--- config.mk ---
export PLATFORM = asap7
export DESIGN_NAME = uart_rx
export DESIGN_NICKNAME = d
export VERILOG_FILES = /design/src/rtl/uart_rx.sv
export SDC_FILE = /design/constraint.sdc
export NUM_CORES = 1
export LEC_CHECK = 0
export ABC_AREA = 0
export BUFFER_PORTS_ARGS = -buffer_cell BUFx2_ASAP7_75t_R
export CAP_MARGIN = 20
export CORE_AREA = 2 2 9.2 9.4
export CORNER = TC
export DETAILED_ROUTE_END_ITERATION = 8
export DIE_AREA = 0 0 11.2 11.4
export HOLD_SLACK_MARGIN = 6.0
export PLACE_DENSITY = 0.78
export SETUP_SLACK_MARGIN = 10.0
export SLEW_MARGIN = 5
export SYNTH_ARGS = -nofsm -noshare
export SYNTH_HDL_FRONTEND = slang
export SYNTH_SLANG_ARGS = --single-unit
--- constraint.sdc ---
# times in ps, capacitances in fF
create_clock -name clk -period 730 [get_ports clk]
set_input_delay 36.5 -clock clk [delete_from_list [all_inputs] [get_ports clk]]
set_output_delay 36.5 -clock clk [all_outputs]
set_load 2 [all_outputs]
--- src/rtl/uart_rx.sv ---
// 16x oversampling UART receiver: two-flop synchronizer, free-running baud
// tick, start/data/stop deframing with registered byte strobe and frame error.
module uart_rx #(
   parameter int DBIT     = 8,
   parameter int SB_TICK  = 16,
   parameter int BAUD_DIV = 326
) (
   input  logic            clk,
   input  logic            rst_n,
   input  logic            rx,
   output logic [DBIT-1:0] rx_data,
   output logic            rx_done_tick,
   output logic            frame_err
);

   // state    | meaning
   // IDLE     | line idle, waiting for rx_s low
   // START    | confirming start bit at its middle (8 ticks)
   // DATA     | sampling DBIT data bits, LSB first, every 16 ticks
   // STOP     | sampling stop bit after SB_TICK ticks
   // WAIT_HI  | stop bit was low; wait for line to return high
   typedef enum logic [2:0] {
      ST_IDLE    = 3'd0,
      ST_START   = 3'd1,
      ST_DATA    = 3'd2,
      ST_STOP    = 3'd3,
      ST_WAIT_HI = 3'd4
   } state_t;

   localparam int NW = (DBIT > 1) ? $clog2(DBIT) : 1;
   localparam int BW = (BAUD_DIV > 1) ? $clog2(BAUD_DIV) : 1;

   localparam logic [BW-1:0] BAUD_LAST = BW'(BAUD_DIV - 1);
   localparam logic [NW-1:0] N_LAST    = NW'(DBIT - 1);
   localparam logic [3:0]    S_MID     = 4'd7;
   localparam logic [3:0]    S_LAST    = 4'd15;
   localparam logic [3:0]    S_STOP    = 4'(SB_TICK - 1);

   logic [BW-1:0]   r_baud_cnt;
   logic            w_tick;
   logic            r_sync1;
   logic            r_sync2;
   logic            w_rx_s;

   state_t          r_state;
   state_t          w_state_nxt;
   logic [3:0]      r_s;
   logic [3:0]      w_s_nxt;
   logic [NW-1:0]   r_n;
   logic [NW-1:0]   w_n_nxt;
   logic [DBIT-1:0] r_b;
   logic [DBIT-1:0] w_b_nxt;
   logic [DBIT:0]   w_b_shift;

   logic            w_stop_sample;
   logic            w_done_set;
   logic            w_ferr_set;

   // Baud tick generator: never gated, so sample phase error is <= 1/16 bit.
   always_ff @(posedge clk or negedge rst_n) begin
      if (!rst_n) begin
         r_baud_cnt <= '0;
      end else if (w_tick) begin
         r_baud_cnt <= '0;
      end else begin
         r_baud_cnt <= r_baud_cnt + 1'b1;
      end
   end

   assign w_tick = (r_baud_cnt == BAUD_LAST);

   always_ff @(posedge clk or negedge rst_n) begin
      if (!rst_n) begin
         r_sync1 <= 1'b1;
         r_sync2 <= 1'b1;
      end else begin
         r_sync1 <= rx;
         r_sync2 <= r_sync1;
      end
   end

   assign w_rx_s = r_sync2;

   always_ff @(posedge clk or negedge rst_n) begin
      if (!rst_n) begin
         r_state <= ST_IDLE;
         r_s     <= '0;
         r_n     <= '0;
         r_b     <= '0;
      end else begin
         r_state <= w_state_nxt;
         r_s     <= w_s_nxt;
         r_n     <= w_n_nxt;
         r_b     <= w_b_nxt;
      end
   end

   // Concatenate-and-drop keeps the shift legal even when DBIT is 1.
   assign w_b_shift = {w_rx_s, r_b};

   always_comb begin
      w_state_nxt = r_state;
      w_s_nxt     = r_s;
      w_n_nxt     = r_n;
      w_b_nxt     = r_b;
      case (r_state)
         ST_IDLE: begin
            if (!w_rx_s) begin
               w_state_nxt = ST_START;
               w_s_nxt     = '0;
            end
         end
         ST_START: begin
            if (w_tick) begin
               if (r_s == S_MID) begin
                  if (!w_rx_s) begin
                     w_state_nxt = ST_DATA;
                     w_s_nxt     = '0;
                     w_n_nxt     = '0;
                  end else begin
                     w_state_nxt = ST_IDLE;
                  end
               end else begin
                  w_s_nxt = r_s + 4'd1;
               end
            end
         end
         ST_DATA: begin
            if (w_tick) begin
               if (r_s == S_LAST) begin
                  w_s_nxt = '0;
                  w_b_nxt = w_b_shift[DBIT:1];
                  if (r_n == N_LAST) begin
                     w_state_nxt = ST_STOP;
                  end else begin
                     w_n_nxt = r_n + 1'b1;
                  end
               end else begin
                  w_s_nxt = r_s + 4'd1;
               end
            end
         end
         ST_STOP: begin
            if (w_tick) begin
               if (r_s == S_STOP) begin
                  w_state_nxt = w_rx_s ? ST_IDLE : ST_WAIT_HI;
               end else begin
                  w_s_nxt = r_s + 4'd1;
               end
            end
         end
         ST_WAIT_HI: begin
            if (w_rx_s) begin
               w_state_nxt = ST_IDLE;
            end
         end
         default: begin
            w_state_nxt = ST_IDLE;
         end
      endcase
   end

   always_comb begin
      w_stop_sample = (r_state == ST_STOP) && w_tick && (r_s == S_STOP);
      w_done_set    = w_stop_sample && w_rx_s;
      w_ferr_set    = w_stop_sample && !w_rx_s;
   end

   // Data and strobe load on the same edge so the FIFO captures them together.
   always_ff @(posedge clk or negedge rst_n) begin
      if (!rst_n) begin
         rx_data      <= '0;
         rx_done_tick <= 1'b0;
         frame_err    <= 1'b0;
      end else begin
         rx_done_tick <= w_done_set;
         frame_err    <= w_ferr_set;
         if (w_done_set) begin
            rx_data <= r_b;
         end
      end
   end

endmodule

==> summary.md, run 1 <==
| Metric | Value |
|---|---|
| Outcome | `completed` |
| Slew @ Worst Pin | `between 150 and 200 ps` |
| Clock tree buffer depth | `2` |
| Slew margin rel. | `0.460` |
| Area of the multi-input gates | `about 13 µm²` |
| Die W | `11.2 µm` |
| Max-cap viol count | `0` |
| Avg Cell Area, Syn | `about 0.15 µm²` |
| Number of global-route vias before repair | `1,702` |
| GRT Overall Usage | `0.0454` |
| Filler cells | `279` |
| Cells after Synth | `200` |
| Register area share after synthesis | `0.498` |
| Int Pwr | `0.0512 mW` |
| CTS root buffer | `BUFx2` |
| Synth Cell Area | `between 20 and 30 µm²` |
| Drt pass-1 iters | `3` |
| First-pass GRT wire length | `slightly below 800 µm` |
| WP data required | `766 ps` |
| Kind of critical path | `reg -> reg` |
| Slowest stage delay, CP | `about 89 ps` |
| Crit path time final | `319 ps` |
| Antenna cells | `0` |
| Tcrit/Tclk final | `0.437` |
| Cells along the critical path | `OR2x2 -> OR5x2 -> OR4x1 -> AND2x2 -> AOI21x1` |
| Layout cell share with drive strength beyond 1 | `0.263` |
| Final Slew Violations | `0` |
| FP Rows | `26` |
| Final Hold Fails | `0` |
| CP endpoint kind | `register` |
| Critical path's slowest cell | `DFFASRHQNx1` |
| HP Class | `in -> async` |
| Drt wl/cell | `roughly 1.5 µm` |
| Final setup viols | `0` |
| Core Footprint | `around 50 µm²` |
| Routed length on M2 | `around 180 µm` |
| Switching part of the total power | `0.327` |
| Placer Congestion | `~0.56` |
| Worst-skew pair later-pin latency | `55 ps` |
| Synth warnings | `1` |
| Post-DP HPWL | `350 µm` |
| Max IR drop VDD | `~0.68 mV` |
| CTS tree | `done` |
| DRT iter0 DRCs | `39` |
| Vias | `1,973` |
| Combinational power share | `0.044` |
| RSZ-0062 raised after global routing | `false` |
| Pleak | `between 20 and 30 nW` |
| Starting Density | `0.593` |
| Setup Skew | `around 5.8 ps` |
| # IOs | `13` |
| Crit path max fanout | `9` |
| Final WL | `between 400 and 500 µm` |
| Switching pwr | `around 0.025 mW` |
| CTS sink cnt | `39` |
| Flops & latches, synth | `39` |
| CP startpoint kind | `register` |
| Remaining Overflow, GRT | `0` |
| Final hold slack | `approximately 5.8 ps` |
| Htree depth | `2` |
| Die Area | `about 130 µm²` |
| TritonCTS Buffers | `5` |
| # DRC | `0` |
| CP Data Arrival Time | `355 ps` |
| Total negative setup slack | `0 ps` |
| Sequential Power Share | `0.485` |
| Power per standard cell area | `2220 mW/mm²` |
| Routed Antenna Nets | `0` |
| Register area | `~15 µm²` |
| Highest clock rate | `approximately 3100 MHz` |
| Vias/cell | `6.43` |
| Unique masters post-synth | `28` |
| Routed wl M4 | `~42 µm` |
| Clock transition at path regs | `~38 ps` |
| Power share of the clock group | `0.471` |
| Final nets | `~260` |
| Die height | `11.4 µm` |
| # port buffers | `12` |
| # resized after CTS | `0` |
| Synthesis-to-layout area growth | `15.4%` |
| Largest net degree at the start of global routing | `40` |
| M3 WL | `230 µm` |
## sequential cells by signal (all words and copies together) (netlist names)
name,flops
r_state,3
rx_done_tick,1
rx_data,8
r_sync2,1
r_baud_cnt,9
r_sync1,1
r_b,8
frame_err,1
r_n,3
r_s,4
## placed cells by master, fill, tap and decap left out, drive strengths merged
cell type / instances
DFFASRHQN: 39
AO221: 4
INV: 29
OA21: 6
AND4: 3
OR4: 6
AND3: 11
OR2: 2
AND2: 25
AOI21: 15
AOI22: 1
BUF: 20
AND5: 2
AO32: 2
NOR2: 9
XOR2: 4
OAI21: 6
NAND3: 3
OA211: 3
XNOR2: 1
TIEHI: 39
OA31: 1
OR5: 1
NAND2: 6
OR3: 10
AO21: 7
## repair_timing
action / in CTS / in global routing
setup buffers: 0 / 0
hold buffers: 2 / 0
endpoints found under the setup margin: 0 / 0
hold endpoints to repair: 1 / 0
## worst max-delay path: cells and delay by family (launching register included)
kind,cells,cell delay (ps)
AO/OA/AOI/OAI,1,12
flip-flops,1,89
AND/OR/NAND/NOR,4,197
## synth_stat cells
master       count  area share
XNOR2x2          1      0.0054
INVx1           27       0.040
NAND3x1          3       0.016
OR4x2            1      0.0039
AO221x1          3       0.015
OAI21x1          6       0.024
AOI21x1         15       0.059
AND4x1           3       0.010
AO32x1           2      0.0079
OR3x1           10       0.029
NOR2x1           9       0.027
XOR2x2           4       0.022
AO221x2          1      0.0054
OA21x2           6       0.021
AND5x1           2      0.0079
OR4x1            5       0.017
OR2x2            2      0.0059
OA211x2          3       0.012
AND3x1          11       0.032
AND2x2          25       0.074
BUFx2            5       0.012
DFFASRHQNx1     39        0.50
TIEHIx1          1      0.0015
NAND2x1          6       0.018
AO21x1           7       0.021
OA31x2           1      0.0074
AOI22x1          1      0.0049
OR5x2            1      0.0044
## power by group through the flow
stage | sequential [mW] | combinational [mW] | clock [mW]
after floorplan | 0.0381 | 0.00200 | 0
after global placement | 0.0383 | 0.00313 | 0
after detailed placement | 0.0383 | 0.00314 | 0
after CTS | 0.0369 | 0.00331 | 0.0363
after global routing | 0.0369 | 0.00370 | 0.0378
final | 0.0369 | 0.00336 | 0.0359
## cells by family (layout without fill, tap and decap cells)
kind of cell / count (synthesis) / in the layout / synth area share
AOI/OAI and AO/OA: 45 / 45 / 0.176
xor gates and xnor gates: 5 / 5 / 0.0270
buffers and inverters: 32 / 49 / 0.0521
DFF: 39 / 39 / 0.498
other: 1 / 39 / 0.00147
and+or+nand+nor: 78 / 78 / 0.246
## final cells by class
cell class              instances  area share
clock inverters                 2     0.00511
multi-input cells             128       0.389
flip-flops and latches         39       0.431
tie cells                      39      0.0498
inverters                      27      0.0345
clock buffers                   6      0.0166
repair buffers                 14      0.0298
well taps                      52      0.0443
## metal layers
layer  share of wire  global-route usage  vias to the layer above
M7                 0                   0                        -
M4             0.090              0.0173                       11
M3              0.49              0.0860                      116
M1                 -                   -                      748
M6                 0                   0                        0
M5             0.015              0.0100                        0
M2              0.39               0.109                     1098
## worst paths after layout
| check | from | endpoint | slack, ps | cells after the start |
|---|---|---|---|---|
| hold / removal | rst_n | r_baud_cnt[7]$_DFF_PN0_ | 6 | 1 |
| setup / recovery | r_baud_cnt[0]$_DFF_PN0_ | r_b[4]$_DFFE_PN0P_ | 411 | 5 |
| max in group asynchronous | rst_n | r_sync1$_DFF_PN1_ | 651 | 1 |
| setup reg to reg | r_baud_cnt[0]$_DFF_PN0_ | r_b[4]$_DFFE_PN0P_ | 411 | 5 |
| min in group clk | rx | r_sync1$_DFF_PN1_ | 11 | 3 |
| hold reg to reg | r_sync1$_DFF_PN1_ | r_sync2$_DFF_PN1_ | 45 | 1 |
## per-stage QoR
| stage | total power, mW | setup slack (ps) | util | area (µm²) | cells |
|---|---|---|---|---|---|
| finish | 0.0761 | 411 | 0.685 | 34.3 | 307 |
| CTS | 0.0765 | 413 | 0.685 | 34.3 | 307 |
| detailed placement | 0.0415 | 416 | 0.667 | 33.4 | 297 |
| global placement | 0.0415 | 421 | 0.667 | 33.4 | 297 |
| floorplan | 0.0401 | 430 | - | 31.3 | 238 |
| global route | 0.0784 | 407 | 0.685 | 34.3 | 307 |
No activity file was read; power rests on OpenSTA's default activity.
==> run 2, diff against run 1 <==
- clock period: 730 -> 320 ps (I/O delays scaled with it)
==> run 2 against run 1 <==
Critical path depth unchanged. Combinational power grew to 2.8 times the previous value. Cell area is 2.3% higher. Non-clock buffer count increased by 10. Clock-buffer cell count increased by 1. Fmax is 10% higher. Global-route usage rose by 0.29 points. Clock skew is 0.23 ps higher. Sequential share of layout area down 0.97 points. Register-to-register slack worse by 380 ps. Die area unchanged. Critical path type unchanged. Highest routed layer unchanged.
==> summary.md, run 2 (same netlist as run 1, synthesis figures left out) <==
| Metric | Value |
|---|---|
| GRT Overall Usage | `0.0483 (was 0.0454)` |
| Final hold slack | `11.2 ps (was 5.82 ps)` |
| Drt pass-1 iters | `4 (was 3)` |
| Post-CTS setup buffer count | `0 (unchanged)` |
| Tcrit/Tclk final | `0.902 (was 0.437)` |
| FP Rows | `26 (unchanged)` |
| Drt wl/cell | `1.56 µm (was 1.51 µm)` |
| Synthesis-to-layout area growth | `18.1% (was 15.4%)` |
| CP Data Arrival Time | `324 ps (was 355 ps)` |
| TritonCTS Buffers | `5 (unchanged)` |
| HP Class | `in -> async (unchanged)` |
| Routed Antenna Nets | `0 (unchanged)` |
| Final Hold Fails | `0 (unchanged)` |
| Kind of critical path | `reg -> reg (unchanged)` |
| Final WL | `495 µm (was 465 µm)` |
| # DRC | `0 (unchanged)` |
| Most frequent cells in the layout | `DFFASRHQNx1 (39), TIEHIx1 (39), INVx1 (27), AND2x2 (25), BUFx2 (25) (was DFFASRHQNx1 (39), TIEHIx1 (39), INVx1 (27), AND2x2 (25), BUFx2 (19))` |
| Starting Density | `0.593 (unchanged)` |
| Antenna cells | `0 (unchanged)` |
| Vias | `2,013 (was 1,973)` |
| Top Registers | `r_baud_cnt x9, r_b x8, rx_data x8 (unchanged)` |
| Final Slew Violations | `0 (unchanged)` |
| Highest clock rate | `3460 MHz (was 3140 MHz)` |
| Clock tree buffer depth | `2 (unchanged)` |
| First-pass GRT wire length | `826 µm (was 784 µm)` |
| Die height | `11.4 µm (unchanged)` |
| CP startpoint kind | `register (unchanged)` |
| Total negative setup slack | `0 ps (unchanged)` |
| Vias/cell | `6.35 (was 6.43)` |
| Clock transition at path regs | `38 ps (about the same)` |
| Slew @ Worst Pin | `148 ps (was 173 ps)` |
| Largest Register | `r_baud_cnt (unchanged)` |
| Remaining Overflow, GRT | `0 (unchanged)` |
| Max-cap viol count | `0 (unchanged)` |
| Slew margin rel. | `0.539 (was 0.460)` |
| Origin of the critical flop-to-flop path | `r_baud_cnt[7]$_DFF_PN0_ (was r_baud_cnt[0]$_DFF_PN0_)` |
| Htree depth | `2 (unchanged)` |
| Crit path time final | `289 ps (was 319 ps)` |
| Routed length on M2 | `193 µm (was 183 µm)` |
| M3 WL | `255 µm (was 230 µm)` |
| Outcome | `completed (unchanged)` |
| CP endpoint kind | `register (unchanged)` |
| # port buffers | `12 (unchanged)` |
| Post-DP HPWL | `370 µm (was 350 µm)` |
| Die W | `11.2 µm (unchanged)` |
| Core Footprint | `50.0 µm² (unchanged)` |
| CTS tree | `done (unchanged)` |
| WP data required | `355 ps (was 766 ps)` |
| Power per standard cell area | `4980 mW/mm² (was 2220 mW/mm²)` |
| Layout cell share with drive strength beyond 1 | `0.291 (was 0.263)` |
| Routed wl M4 | `39 µm (was 42 µm)` |
| Final nets | `267 (was 257)` |
| CTS root buffer | `BUFx2 (unchanged)` |
| Worst-skew pair later-pin latency | `55 ps (about the same)` |
| Post-route cell area | `35.1 µm² (was 34.3 µm²)` |
| Placer Congestion | `0.568 (was 0.558)` |
| Final Util | `0.700 (was 0.685)` |
| Final setup viols | `0 (unchanged)` |
| Pleak | `26.7 nW (was 25.5 nW)` |
| RSZ-0062 raised after global routing | `false (unchanged)` |
| Cell area after placement | `33.8 µm² (was 33.4 µm²)` |
| Setup Skew | `6.04 ps (was 5.82 ps)` |
| Largest net degree at the start of global routing | `34 (was 40)` |
| Crit path max fanout | `9 (unchanged)` |
| Max FFs per register | `9 (unchanged)` |
| Die Area | `128 µm² (unchanged)` |
| Number of global-route vias before repair | `1,840 (was 1,702)` |
| CP startpoint | `r_baud_cnt[7]$_DFF_PN0_ (was r_baud_cnt[0]$_DFF_PN0_)` |
| # IOs | `13 (unchanged)` |
| Total power | `0.174 mW (was 0.0761 mW)` |
| DRT iter0 DRCs | `47 (was 39)` |
| CTS sink cnt | `39 (unchanged)` |
| Max IR drop VDD | `1.64 mV (was 0.685 mV)` |
[run 2: changes by cell type in the layout (fill, tap and decap cells not counted)]
cell and delta:
BUFx3 +5, INVx4 -1, BUFx2 +6
[run 2: through the flow]
step,setup slack (ps),instances
4_1_cts,30.3,316
5_1_grt,24.7,317
6_report,31.4,317
2_1_floorplan,20.1,238
3_3_place_gp,38.0,302
3_5_place_dp,34.4,302
[run 2: final cells by class]
cell class / instances / area, µm²
clock buffer: 7 / 0.642
clock inverter: 1 / 0.0875
fill: 280 / 15.0
inverter: 27 / 1.18
multi-input combinational: 128 / 13.3
sequential: 39 / 14.8
tap: 52 / 1.52
tie: 39 / 1.71
timing repair buffer: 24 / 1.82
[run 2: layer usage]
layer  share of wire  up-vias  track usage
M1                 -      768            -
M2              0.39     1145        0.111
M3              0.52       88       0.0974
M4             0.079       12       0.0161
M5             0.012        0       0.0100
M6                 0        0            0
M7                 0        -            0
[run 2: repair_timing]
| action | 4_1_cts | 5_1_grt |
|---|---|---|
| endpoints found under the hold margin | 38 | 1 |
| resized for setup | 0 | 0 |
| hold buffers | 6 | 1 |
[run 2: power by group]
part | leakage [nW] | total, mW | internal (mW) | switching (mW)
logic | 20.1 | 0.00946 | 0.00219 | 0.00725
clock network | 0.819 | 0.0812 | 0.0335 | 0.0477
registers | 5.83 | 0.0839 | 0.0837 | 0.000164
total | 26.7 | 0.174 | 0.119 | 0.0551
[run 2: worst paths after layout]
kind / to / slack [ps] / cells after the start
min in group clk: r_sync1$_DFF_PN1_ / 25 / 5
worst min-delay path: r_baud_cnt[2]$_DFF_PN0_ / 11 / 3
worst min register to register: r_sync2$_DFF_PN1_ / 46 / 1
worst max register to register: r_b[4]$_DFFE_PN0P_ / 31 / 5
worst max-delay path: r_b[4]$_DFFE_PN0P_ / 31 / 5
max in group asynchronous: r_baud_cnt[8]$_DFF_PN0_ / 225 / 4
[run 2: critical path, cell delays in order, from the launching register on]
cell and delay, ps:
DFFASRHQNx1 76, INVx1 19, OR5x2 66, OR4x1 61, AND2x2 33, AOI21x1 12
==> run 3, diff against run 2 <==
- TNS_END_PERCENT: unset -> 1
- clock period: 320 -> 310 ps (I/O delays scaled with it)
==> run 3 against run 2 <==
Worst hold slack got worse by 4.0 ps. Global-route usage barely moved. Clock power increased by 5.2%. Via count rose by 0.60%. Wire length decreased by 2.0%. Cell count grew 0.63%. Fmax shrank 0.23%. Core utilization rose by 0.38 points. Cell area increased by 0.54%. Register-to-register slack worse by 11 ps. Combinational power rose by 6%. Sequential power is 3.1% higher. Critical endpoint is now r_b[6]$_DFFE_PN0P_. Largest power group unchanged.
==> summary.md, run 3 (same netlist as run 1, synthesis figures left out) <==
| Metric | Value |
|---|---|
| Slew margin rel. | `0.717 (was 0.539)` |
| # IOs | `13 (unchanged)` |
| Remaining Overflow, GRT | `0 (unchanged)` |
| Largest net degree at the start of global routing | `25 (was 34)` |
| HP Class | `in -> async (unchanged)` |
| Drt wl/cell | `1.52 µm (was 1.56 µm)` |
| Crit path max fanout | `9 (unchanged)` |
| Final setup viols | `0 (unchanged)` |
| Synthesis-to-layout area growth | `18.7% (was 18.1%)` |
| Layout cell share with drive strength beyond 1 | `0.296 (was 0.291)` |
| Final nets | `269 (was 267)` |
| Max FFs per register | `9 (unchanged)` |
| Tcrit/Tclk final | `0.933 (was 0.902)` |
| Worst-skew pair later-pin latency | `55 ps (about the same)` |
| Htree depth | `2 (unchanged)` |
| Highest clock rate | `3460 MHz (about the same)` |
| CP startpoint | `r_baud_cnt[7]$_DFF_PN0_ (unchanged)` |
| CP startpoint kind | `register (unchanged)` |
| CP endpoint kind | `register (unchanged)` |
| Final WL | `485 µm (was 495 µm)` |
| Pleak | `27.1 nW (was 26.7 nW)` |
| Total power | `0.182 mW (was 0.174 mW)` |
| Origin of the critical flop-to-flop path | `r_baud_cnt[7]$_DFF_PN0_ (unchanged)` |
| Post-CTS setup buffer count | `0 (unchanged)` |
| Total negative setup slack | `0 ps (unchanged)` |
| Placer Congestion | `0.565 (was 0.568)` |
| Max IR drop VDD | `1.77 mV (was 1.64 mV)` |
| CTS root buffer | `BUFx2 (unchanged)` |
| Largest Register | `r_baud_cnt (unchanged)` |
| Slew @ Worst Pin | `90.6 ps (was 148 ps)` |
| Die W | `11.2 µm (unchanged)` |
| CTS tree | `done (unchanged)` |
| # hold bufs at CTS | `7 (was 6)` |
| # port buffers | `12 (unchanged)` |
| Starting Density | `0.593 (unchanged)` |
| Vias/cell | `6.35 (about the same)` |
| TritonCTS Buffers | `5 (unchanged)` |
| Worst reg-to-reg path cell count | `5 (unchanged)` |
| Die Area | `128 µm² (unchanged)` |
| Setup Skew | `5.62 ps (was 6.04 ps)` |
| Outcome | `completed (unchanged)` |
| FP Rows | `26 (unchanged)` |
| Kind of critical path | `reg -> reg (unchanged)` |
| Clock transition at path regs | `41 ps (was 38 ps)` |
| Crit path to | `r_b[6]$_DFFE_PN0P_ (was r_b[4]$_DFFE_PN0P_)` |
| GRT Overall Usage | `0.0480 (was 0.0483)` |
| DRT iter0 DRCs | `68 (was 47)` |
| Antenna cells | `0 (unchanged)` |
| # resized after CTS | `0 (unchanged)` |
| Routed Antenna Nets | `0 (unchanged)` |
| Final hold slack | `7.17 ps (was 11.2 ps)` |
| Reg2Reg Setup Slack | `21 ps (was 31 ps)` |
| Vias | `2,025 (was 2,013)` |
| Crit path time final | `289 ps (about the same)` |
| Number of global-route vias before repair | `1,804 (was 1,840)` |
| Drt pass-1 iters | `4 (unchanged)` |
| Clock tree buffer depth | `2 (unchanged)` |
| Top Registers | `r_baud_cnt x9, r_b x8, rx_data x8 (unchanged)` |
| RSZ-0062 raised after global routing | `false (unchanged)` |
| CP Data Arrival Time | `325 ps (was 324 ps)` |
| # DRC | `0 (unchanged)` |
| Post-DP HPWL | `363 µm (was 370 µm)` |
| Power per standard cell area | `5160 mW/mm² (was 4980 mW/mm²)` |
| Core Footprint | `50.0 µm² (unchanged)` |
| Die height | `11.4 µm (unchanged)` |
| WP data required | `346 ps (was 355 ps)` |
| Most frequent cells in the layout | `DFFASRHQNx1 (39), TIEHIx1 (39), INVx1 (27), AND2x2 (25), BUFx2 (24) (was DFFASRHQNx1 (39), TIEHIx1 (39), INVx1 (27), AND2x2 (25), BUFx2 (25))` |
| CTS sink cnt | `39 (unchanged)` |
| Max-cap viol count | `0 (unchanged)` |
| Final Hold Fails | `0 (unchanged)` |
| First-pass GRT wire length | `820 µm (was 826 µm)` |
| Final Slew Violations | `0 (unchanged)` |
| Worst reg2reg path endpoint | `r_b[6]$_DFFE_PN0P_ (was r_b[4]$_DFFE_PN0P_)` |
-- run 3: cell types whose count changed in the layout (fill, tap and decap cells not counted) --
cell	before	now
BUFx3	5	7
BUFx2	25	24
INVx3	0	1
INVx4	1	0
INVx5	0	1
-- run 3: routing by layer --
metal,share of wire,up-vias,routed length [µm],global-route usage
M5,0.014,0,7,0.0107
M4,0.080,12,39,0.0170
M3,0.51,110,245,0.0956
M1,-,772,-,-
M7,0,-,0,0
M2,0.40,1131,192,0.110
M6,0,0,0,0
-- run 3: area by class of cell --
cell class / instances / area [µm²]
clock inverter: 2 / 0.175
multi-input combinational: 128 / 13.3
sequential: 39 / 14.8
timing repair buffer: 26 / 2.00
fill: 285 / 14.8
clock buffer: 6 / 0.569
tap: 52 / 1.52
tie: 39 / 1.71
inverter: 27 / 1.18
-- run 3: through the flow --
stage	std cells	utilization	worst slack, ps	cell area [µm²]
floorplan	238	-	10.1	31.3
CTS	319	0.704	22.4	35.2
global placement	304	0.679	27.6	34.0
finish	319	0.704	20.7	35.2
global route	319	0.704	11.6	35.2
detailed placement	304	0.679	24.4	34.0
-- run 3: worst max-delay path, stage by stage, from the launching register on --
cell and delay (ps):
DFFASRHQNx1 77, INVx1 19, OR5x2 66, OR4x1 62
AND2x2 34, AOI21x1 12
-- run 3: how the worst min path moves through the flow --
| stage | start | to | cells after the start | slack [ps] |
|---|---|---|---|---|
| after detailed placement | rx | r_sync1$_DFF_PN1_ | 1 | 21 |
| after floorplan | rst_n | r_sync1$_DFF_PN1_ | 0 | -11 |
| after global routing | rst_n | r_b[4]$_DFFE_PN0P_ | 4 | 7 |
| final | rst_n | r_b[4]$_DFFE_PN0P_ | 4 | 7 |
| after CTS | rst_n | r_b[6]$_DFFE_PN0P_ | 4 | 6 |
| after global placement | rx | r_sync1$_DFF_PN1_ | 1 | 21 |
-- run 3: power breakdown --
| part | leakage, nW | total (mW) | switching [mW] | internal [mW] |
|---|---|---|---|---|
| logic | 20.4 | 0.0100 | 0.00747 | 0.00251 |
| clock network | 0.853 | 0.0854 | 0.0520 | 0.0334 |
| registers | 5.83 | 0.0865 | 0.000177 | 0.0863 |
